`src/rtl/mem_port_arbiter_if.sv`:
```
// Bundle of request/response handshakes and the memory-side bus around the shared port.
// slave = arbiter side, master = core + memory side.
interface mem_port_arbiter_if;
  logic        if_req_valid;
  logic [31:0] if_req_addr;
  logic        if_req_ready;
  logic        if_flush;
  logic        if_rsp_valid;
  logic [31:0] if_rsp_data;

  logic        ls_req_valid;
  logic        ls_req_we;
  logic [3:0]  ls_req_be;
  logic [31:0] ls_req_addr;
  logic [31:0] ls_req_wdata;
  logic        ls_req_ready;
  logic        ls_rsp_valid;
  logic [31:0] ls_rsp_data;

  logic        mem_en;
  logic        mem_we;
  logic [3:0]  mem_be;
  logic [31:0] mem_addr;
  logic [31:0] mem_wdata;
  logic [31:0] mem_rdata;
  logic        busy;

  modport slave (
    input  if_req_valid, if_req_addr, if_flush,
    input  ls_req_valid, ls_req_we, ls_req_be, ls_req_addr, ls_req_wdata,
    input  mem_rdata,
    output if_req_ready, if_rsp_valid, if_rsp_data,
    output ls_req_ready, ls_rsp_valid, ls_rsp_data,
    output mem_en, mem_we, mem_be, mem_addr, mem_wdata, busy
  );

  modport master (
    output if_req_valid, if_req_addr, if_flush,
    output ls_req_valid, ls_req_we, ls_req_be, ls_req_addr, ls_req_wdata,
    output mem_rdata,
    input  if_req_ready, if_rsp_valid, if_rsp_data,
    input  ls_req_ready, ls_rsp_valid, ls_rsp_data,
    input  mem_en, mem_we, mem_be, mem_addr, mem_wdata, busy
  );
endinterface

```
`src/rtl/mem_port_arbiter.sv`:
```
// Single-port memory arbiter between instruction fetch and load/store: one transaction
// in flight, fixed read latency, LS priority with a starvation bound for fetch.
module mem_port_arbiter #(
  parameter int MEM_LATENCY  = 2,
  parameter int STARVE_LIMIT = 2
) (
  input  logic             clk,
  input  logic             rst_n,
  mem_port_arbiter_if.slave io_bus
);

  localparam int CW = (MEM_LATENCY > 1) ? $clog2(MEM_LATENCY) : 1;
  localparam int SW = (STARVE_LIMIT > 0) ? $clog2(STARVE_LIMIT + 1) : 1;
  localparam logic [CW-1:0] C_WAIT_INIT  = CW'(MEM_LATENCY - 1);
  localparam logic [SW-1:0] C_STARVE_MAX = SW'(STARVE_LIMIT);

  typedef enum logic [1:0] {S_IDLE, S_ISSUE, S_WAIT} state_t;

  state_t      r_state;
  state_t      w_state_next;
  logic [CW-1:0] r_wait_cnt;
  logic [SW-1:0] r_starve_cnt;
  logic        r_is_ls;
  logic        r_kill;
  logic        r_we;
  logic [3:0]  r_be;
  logic [31:0] r_addr;
  logic [31:0] r_wdata;
  logic        r_if_rsp_valid;
  logic        r_ls_rsp_valid;
  logic [31:0] r_if_rsp_data;
  logic [31:0] r_ls_rsp_data;

  logic        w_if_win;
  logic        w_ls_win;
  logic        w_accept;
  logic        w_done;
  logic        w_mem_en;
  logic        w_busy;
  logic        w_if_deliver;

  always_ff @(posedge clk or negedge rst_n) begin
    if (!rst_n) begin
      r_state <= S_IDLE;
    end else begin
      r_state <= w_state_next;
    end
  end

  always_comb begin
    w_state_next = r_state;
    w_if_win     = 1'b0;
    w_ls_win     = 1'b0;
    w_mem_en     = 1'b0;
    w_busy       = 1'b1;
    w_done       = 1'b0;
    case (r_state)
      S_IDLE: begin
        w_busy   = 1'b0;
        w_if_win = io_bus.if_req_valid &&
                   (!io_bus.ls_req_valid || (r_starve_cnt == C_STARVE_MAX));
        w_ls_win = io_bus.ls_req_valid && !w_if_win;
        if (w_if_win || w_ls_win) begin
          w_state_next = S_ISSUE;
        end
      end
      S_ISSUE: begin
        w_mem_en     = 1'b1;
        w_state_next = S_WAIT;
      end
      S_WAIT: begin
        if (r_wait_cnt == '0) begin
          w_done       = 1'b1;
          w_state_next = S_IDLE;
        end
      end
      default: w_state_next = S_IDLE;
    endcase
  end

  assign w_accept = w_if_win || w_ls_win;
  // The completion cycle is still inside the flush window of a fetch.
  assign w_if_deliver = w_done && !r_is_ls && !r_kill && !io_bus.if_flush;

  always_ff @(posedge clk or negedge rst_n) begin
    if (!rst_n) begin
      r_wait_cnt     <= '0;
      r_starve_cnt   <= '0;
      r_is_ls        <= 1'b0;
      r_kill         <= 1'b0;
      r_we           <= 1'b0;
      r_be           <= '0;
      r_addr         <= '0;
      r_wdata        <= '0;
      r_if_rsp_valid <= 1'b0;
      r_ls_rsp_valid <= 1'b0;
      r_if_rsp_data  <= '0;
      r_ls_rsp_data  <= '0;
    end else begin
      if (r_state == S_ISSUE) begin
        r_wait_cnt <= C_WAIT_INIT;
      end else if (r_state == S_WAIT) begin
        r_wait_cnt <= r_wait_cnt - 1'b1;
      end

      if (w_accept) begin
        r_is_ls <= w_ls_win;
        r_kill  <= w_if_win && io_bus.if_flush;
        r_we    <= w_ls_win && io_bus.ls_req_we;
        r_be    <= w_ls_win ? io_bus.ls_req_be : 4'b1111;
        r_addr  <= w_ls_win ? io_bus.ls_req_addr : io_bus.if_req_addr;
        r_wdata <= w_ls_win ? io_bus.ls_req_wdata : 32'd0;
      end else if (w_busy && !r_is_ls && io_bus.if_flush) begin
        r_kill <= 1'b1;
      end

      if (w_if_win) begin
        r_starve_cnt <= '0;
      end else if (w_ls_win && io_bus.if_req_valid && (r_starve_cnt != C_STARVE_MAX)) begin
        r_starve_cnt <= r_starve_cnt + 1'b1;
      end

      r_if_rsp_valid <= w_if_deliver;
      r_ls_rsp_valid <= w_done && r_is_ls;
      if (w_if_deliver) begin
        r_if_rsp_data <= io_bus.mem_rdata;
      end
      if (w_done && r_is_ls) begin
        r_ls_rsp_data <= r_we ? 32'd0 : io_bus.mem_rdata;
      end
    end
  end

  // Readies are forced low while reset is held even though the FSM already sits in IDLE.
  assign io_bus.if_req_ready = w_if_win && rst_n;
  assign io_bus.ls_req_ready = w_ls_win && rst_n;
  assign io_bus.if_rsp_valid = r_if_rsp_valid;
  assign io_bus.if_rsp_data  = r_if_rsp_data;
  assign io_bus.ls_rsp_valid = r_ls_rsp_valid;
  assign io_bus.ls_rsp_data  = r_ls_rsp_data;
  assign io_bus.mem_en       = w_mem_en;
  assign io_bus.mem_we       = r_we;
  assign io_bus.mem_be       = r_be;
  assign io_bus.mem_addr     = r_addr;
  assign io_bus.mem_wdata    = r_wdata;
  assign io_bus.busy         = w_busy;

endmodule

```
`src/flat_wrapper.sv`:
```
// flat-port wrapper written by rule: the top's interface ports become plain ports
module mem_port_arbiter_flat 
#(
  parameter int MEM_LATENCY  = 2,
  parameter int STARVE_LIMIT = 2
)
  (clk, rst_n, io_bus_if_req_valid, io_bus_if_req_addr, io_bus_if_flush, io_bus_ls_req_valid, io_bus_ls_req_we, io_bus_ls_req_be, io_bus_ls_req_addr, io_bus_ls_req_wdata, io_bus_mem_rdata, io_bus_if_req_ready, io_bus_if_rsp_valid, io_bus_if_rsp_data, io_bus_ls_req_ready, io_bus_ls_rsp_valid, io_bus_ls_rsp_data, io_bus_mem_en, io_bus_mem_we, io_bus_mem_be, io_bus_mem_addr, io_bus_mem_wdata, io_bus_busy);
  mem_port_arbiter_if io_bus_i ();
  input  logic clk;
  input  logic rst_n;
  input wire logic [$bits(io_bus_i.if_req_valid)-1:0] io_bus_if_req_valid;
  input wire logic [$bits(io_bus_i.if_req_addr)-1:0] io_bus_if_req_addr;
  input wire logic [$bits(io_bus_i.if_flush)-1:0] io_bus_if_flush;
  input wire logic [$bits(io_bus_i.ls_req_valid)-1:0] io_bus_ls_req_valid;
  input wire logic [$bits(io_bus_i.ls_req_we)-1:0] io_bus_ls_req_we;
  input wire logic [$bits(io_bus_i.ls_req_be)-1:0] io_bus_ls_req_be;
  input wire logic [$bits(io_bus_i.ls_req_addr)-1:0] io_bus_ls_req_addr;
  input wire logic [$bits(io_bus_i.ls_req_wdata)-1:0] io_bus_ls_req_wdata;
  input wire logic [$bits(io_bus_i.mem_rdata)-1:0] io_bus_mem_rdata;
  output wire logic [$bits(io_bus_i.if_req_ready)-1:0] io_bus_if_req_ready;
  output wire logic [$bits(io_bus_i.if_rsp_valid)-1:0] io_bus_if_rsp_valid;
  output wire logic [$bits(io_bus_i.if_rsp_data)-1:0] io_bus_if_rsp_data;
  output wire logic [$bits(io_bus_i.ls_req_ready)-1:0] io_bus_ls_req_ready;
  output wire logic [$bits(io_bus_i.ls_rsp_valid)-1:0] io_bus_ls_rsp_valid;
  output wire logic [$bits(io_bus_i.ls_rsp_data)-1:0] io_bus_ls_rsp_data;
  output wire logic [$bits(io_bus_i.mem_en)-1:0] io_bus_mem_en;
  output wire logic [$bits(io_bus_i.mem_we)-1:0] io_bus_mem_we;
  output wire logic [$bits(io_bus_i.mem_be)-1:0] io_bus_mem_be;
  output wire logic [$bits(io_bus_i.mem_addr)-1:0] io_bus_mem_addr;
  output wire logic [$bits(io_bus_i.mem_wdata)-1:0] io_bus_mem_wdata;
  output wire logic [$bits(io_bus_i.busy)-1:0] io_bus_busy;
  assign io_bus_i.if_req_valid = io_bus_if_req_valid;
  assign io_bus_i.if_req_addr = io_bus_if_req_addr;
  assign io_bus_i.if_flush = io_bus_if_flush;
  assign io_bus_i.ls_req_valid = io_bus_ls_req_valid;
  assign io_bus_i.ls_req_we = io_bus_ls_req_we;
  assign io_bus_i.ls_req_be = io_bus_ls_req_be;
  assign io_bus_i.ls_req_addr = io_bus_ls_req_addr;
  assign io_bus_i.ls_req_wdata = io_bus_ls_req_wdata;
  assign io_bus_i.mem_rdata = io_bus_mem_rdata;
  assign io_bus_if_req_ready = io_bus_i.if_req_ready;
  assign io_bus_if_rsp_valid = io_bus_i.if_rsp_valid;
  assign io_bus_if_rsp_data = io_bus_i.if_rsp_data;
  assign io_bus_ls_req_ready = io_bus_i.ls_req_ready;
  assign io_bus_ls_rsp_valid = io_bus_i.ls_rsp_valid;
  assign io_bus_ls_rsp_data = io_bus_i.ls_rsp_data;
  assign io_bus_mem_en = io_bus_i.mem_en;
  assign io_bus_mem_we = io_bus_i.mem_we;
  assign io_bus_mem_be = io_bus_i.mem_be;
  assign io_bus_mem_addr = io_bus_i.mem_addr;
  assign io_bus_mem_wdata = io_bus_i.mem_wdata;
  assign io_bus_busy = io_bus_i.busy;
  mem_port_arbiter #(.MEM_LATENCY(MEM_LATENCY), .STARVE_LIMIT(STARVE_LIMIT)) u_core (.clk(clk), .rst_n(rst_n), .io_bus(io_bus_i));
endmodule
```
`config.mk`:
```
export PLATFORM = ihp-sg13g2
export DESIGN_NAME = mem_port_arbiter_flat
export DESIGN_NICKNAME = d
export VERILOG_FILES = /design/src/rtl/mem_port_arbiter_if.sv /design/src/rtl/mem_port_arbiter.sv /design/src/flat_wrapper.sv
export SDC_FILE = /design/constraint.sdc
export NUM_CORES = 1
export LEC_CHECK = 0
export ABC_AREA = 1
export BUFFER_PORTS_ARGS = -buffer_cell sg13g2_buf_2
export CORE_MARGIN = 17
export CORE_UTILIZATION = 45
export DETAILED_ROUTE_END_ITERATION = 10
export PLACE_DENSITY = 0.8
export SETUP_SLACK_MARGIN = 0.1
export SYNTH_ARGS = -nofsm -noshare
export SYNTH_HDL_FRONTEND = slang
export SYNTH_SLANG_ARGS = --single-unit
```
`constraint.sdc`:
```
create_clock -name clk -period 0.9 [get_ports clk]
set_input_delay 0.045 -clock clk [delete_from_list [all_inputs] [get_ports clk]]
set_output_delay 0.045 -clock clk [all_outputs]
set_load 0.01 [all_outputs]
```
==> run metrics <==
# diodes=0; Final Max Tran Viols=0; critical path required time=1.13 ns; Worst-Skew Late Latency=0.37 ns; GRT busiest layer=Metal2; CTS tree=built; Critical Path Slowest Stage Cell=dfrbpq_2; Clock Skew=approximately 0.0069 ns; setup violators final=145; TritonCTS Buffers=49; RSZ-0062 raised after global routing=true; Non-Filler Instances=1,290; Final ANT Viol Nets=0; mux cell area share after synthesis=4.87%; max_cap viols=0; largest family of logic cells by synthesized area=simple AND/OR/NAND/NOR gates; Largest delay share family, worst path=buffers and inverters; P&R area growth vs syn=79.2%; H-Tree Depth=5; Placement Cell Area=0.0156 mm²; Routability Congestion=0.608; Metal3 WL=18.4 mm; Rel. slew slack=between 90% and 100%; Root Buffer Master=buf_8; Final Hold Viols=0; Metal4 wire len=a little over 7 mm; CP cell instances=buf_2, nor3_2, buf_1, nand2_2, buf_1, buf_1, buf_2, buf_8, buf_16, buf_16, buf_16, nand3_1, nand2_1; drt wl/cell=37.9 µm; final design area excluding fillers=0.0214 mm²; synthesized netlist net count=810; drt pass-1 iters=5; Metal4 usage=2.75%; simple-gate share of the synthesized area=roughly a quarter; Vias per Instance=6.46; post-route setup TNS=-41.21 ns; origin of the critical flop-to-flop path=u_core.r_state[1]; WP data arrival=~1.7 ns; initial antenna violation count=0; I/O Buffers=276; Critical path buffers and inverters=9; max-fanout violation count=1; post-layout min period=1.43 ns; Util after Layout=82.9%; Final WS setup=-0.532 ns; Post-Syn Area per Cell=17.7 µm²; Mapped Area=0.0119 mm²; final WL=48.9 mm; CTS Buffer Depth=3; synth unique cells=21; DP HPWL=about 24 mm; initial core utilization=a little under half; share of cells above drive strength 1=40.7%; post-synthesis sequential area ratio=58.4%; Vias=8,327; Cells after DPL=1,038; Worst VDD drop=19.1 mV; Ys Warns=1; post-synthesis cell count=672; total power=34.1 mW; core area=0.0258 mm²; Compound-Gate Fraction of Synth Area=2.89%; Worst Setup Path Type=reg -> reg; All-Layer GR Usage=15.0%; Pwr Density=1590 mW/mm²; I/O pin count=277; Synth Register Bits=142; wire length of the first global-routing pass=64.6 mm; GR Metal3 Demand/Resource=20.1%; post-synthesis xor/xnor area fraction=0%; FF-to-FF path depth=13; CP Launch Type=register; crit-path max cell delay=0.18 ns; reg2reg end=u_core.io_bus.mem_addr[13]; Final nets=1,416; CTS sink count=roughly 140; FMAX=698 MHz; Metal2 WL=23.2 mm; largest net degree at the start of global routing=17; failing checks=fanout limit, setup timing; Metal2 Use GR=39.7%; Least-Margin Pin Slew=around 0.23 ns; die span in y=197 µm; die footprint=0.0387 mm²; Site Rows=42; leakage power=about 580 nW; number of tapcells=0; CP endpoint kind=register; worst hold path class=in -> async; Worst-path clk slew=0.03 ns; setup slack, reg-to-reg=-0.53 ns; drt drc=0; final cycle utilization of the critical path=159%; vias in the first global route=7,745; status=finished, violations left; DRT iter0 DRCs=1,062; worst hold slack=0.0556 ns; Place WS=-0.237 ns; Die W=197 µm; CP max FO=6; grt ovf=0
==> area by class of cell <==
cell class,count,area (µm²)
repair buffers,607,8290
flip-flops and latches,142,6970
fillers,700,4410
multi-input cells,431,4210
clock buffers,49,1500
inverters,47,308
clock inverters,14,76.2
==> worst max path at each step <==
| stage | from | end | slack (ns) | cells after the start |
|---|---|---|---|---|
| floorplan | u_core.r_state[0] | u_core.io_bus.mem_wdata[10] | -0.04 | 10 |
| detailed placement | u_core.r_state[1] | u_core.io_bus.mem_addr[7] | -0.24 | 9 |
| global route | u_core.r_state[1] | u_core.io_bus.mem_addr[13] | -0.55 | 13 |
| global placement | u_core.r_starve_cnt[1] | u_core.io_bus.mem_addr[30] | -0.08 | 9 |
| finish | u_core.r_state[1] | u_core.io_bus.mem_addr[13] | -0.53 | 13 |
| CTS | u_core.r_state[1] | io_bus_if_req_ready | -0.33 | 8 |
==> synthesized netlist by cell type <==
cell        n  area, µm²
nor2_1      7       50.8
inv_4       2       21.8
nor2_2      9       98.0
o21ai_1    34        308
nor2b_2     1       12.7
mux2_1     32        581
dfrbpq_1  142       6960
nor3_2      2       32.7
a21oi_1     4       36.3
buf_2      24        218
nand3b_1   32        406
nand2_2     4       43.5
nor3_1      1       9.07
buf_8      10        236
nand2_1   170       1230
inv_2       2       14.5
buf_1       9       65.3
inv_1      43        234
nand2b_1    1       9.07
buf_4       9        131
nand3_1   134       1220
==> sequential cells by signal (all words and copies together), names as in the netlist <==
name	flops
u_core.io_bus.mem_we	1
u_core.r_starve_cnt	2
u_core.io_bus.mem_wdata	32
u_core.r_state	2
u_core.io_bus.if_rsp_valid	1
u_core.r_is_ls	1
u_core.io_bus.ls_rsp_data	32
u_core.io_bus.mem_addr	32
u_core.io_bus.if_rsp_data	32
u_core.io_bus.ls_rsp_valid	1
u_core.r_kill	1
u_core.r_wait_cnt	1
u_core.io_bus.mem_be	4
==> cells in the final DEF (no fill, tap or decap), drive strengths merged <==
master,n
a21oi,4
nand3b,32
nand3,134
nor3,3
dfrbpq,142
inv,61
nor2,16
nand2,174
buf,522
dlygate4sd3,134
nor2b,1
nand2b,1
o21ai,34
mux2,32
==> what timing repair did <==
action	in CTS	in global routing
setup buffers	39	16
pin swaps	37	40
endpoints found under the hold margin	134	0
resized for setup	87	100
hold buffers	134	0
endpoints found under the setup margin	145	149
==> worst reg2reg max path: stages, from the launching register on <==
cell and delay (ns):
dfrbpq_2 0.18, buf_2 0.08, nor3_2 0.13, buf_1 0.11
nand2_2 0.08, buf_1 0.08, buf_1 0.06, buf_2 0.08
buf_8 0.08, buf_16 0.07, buf_16 0.07, buf_16 0.08
nand3_1 0.07, nand2_1 0.10
==> layer usage <==
layer   vias to the layer above  part of all wire (%)
Metal1                     3557                     -
Metal4                       19                    15
Metal3                      760                    38
Metal2                     3991                    48
Metal5                        -                  0.13
==> logic make-up after synthesis <==
kind of cell,after synthesis
buf+inv,99
mux,32
simple gates,361
compound gates,38
flops,142
==> power breakdown <==
part           internal (mW)  total [mW]  switching, mW
sequential              12.6        14.0           1.36
combinational           6.27        12.2           5.93
clock                   5.32        7.85           2.54
Power figures use the tool's default switching activity.
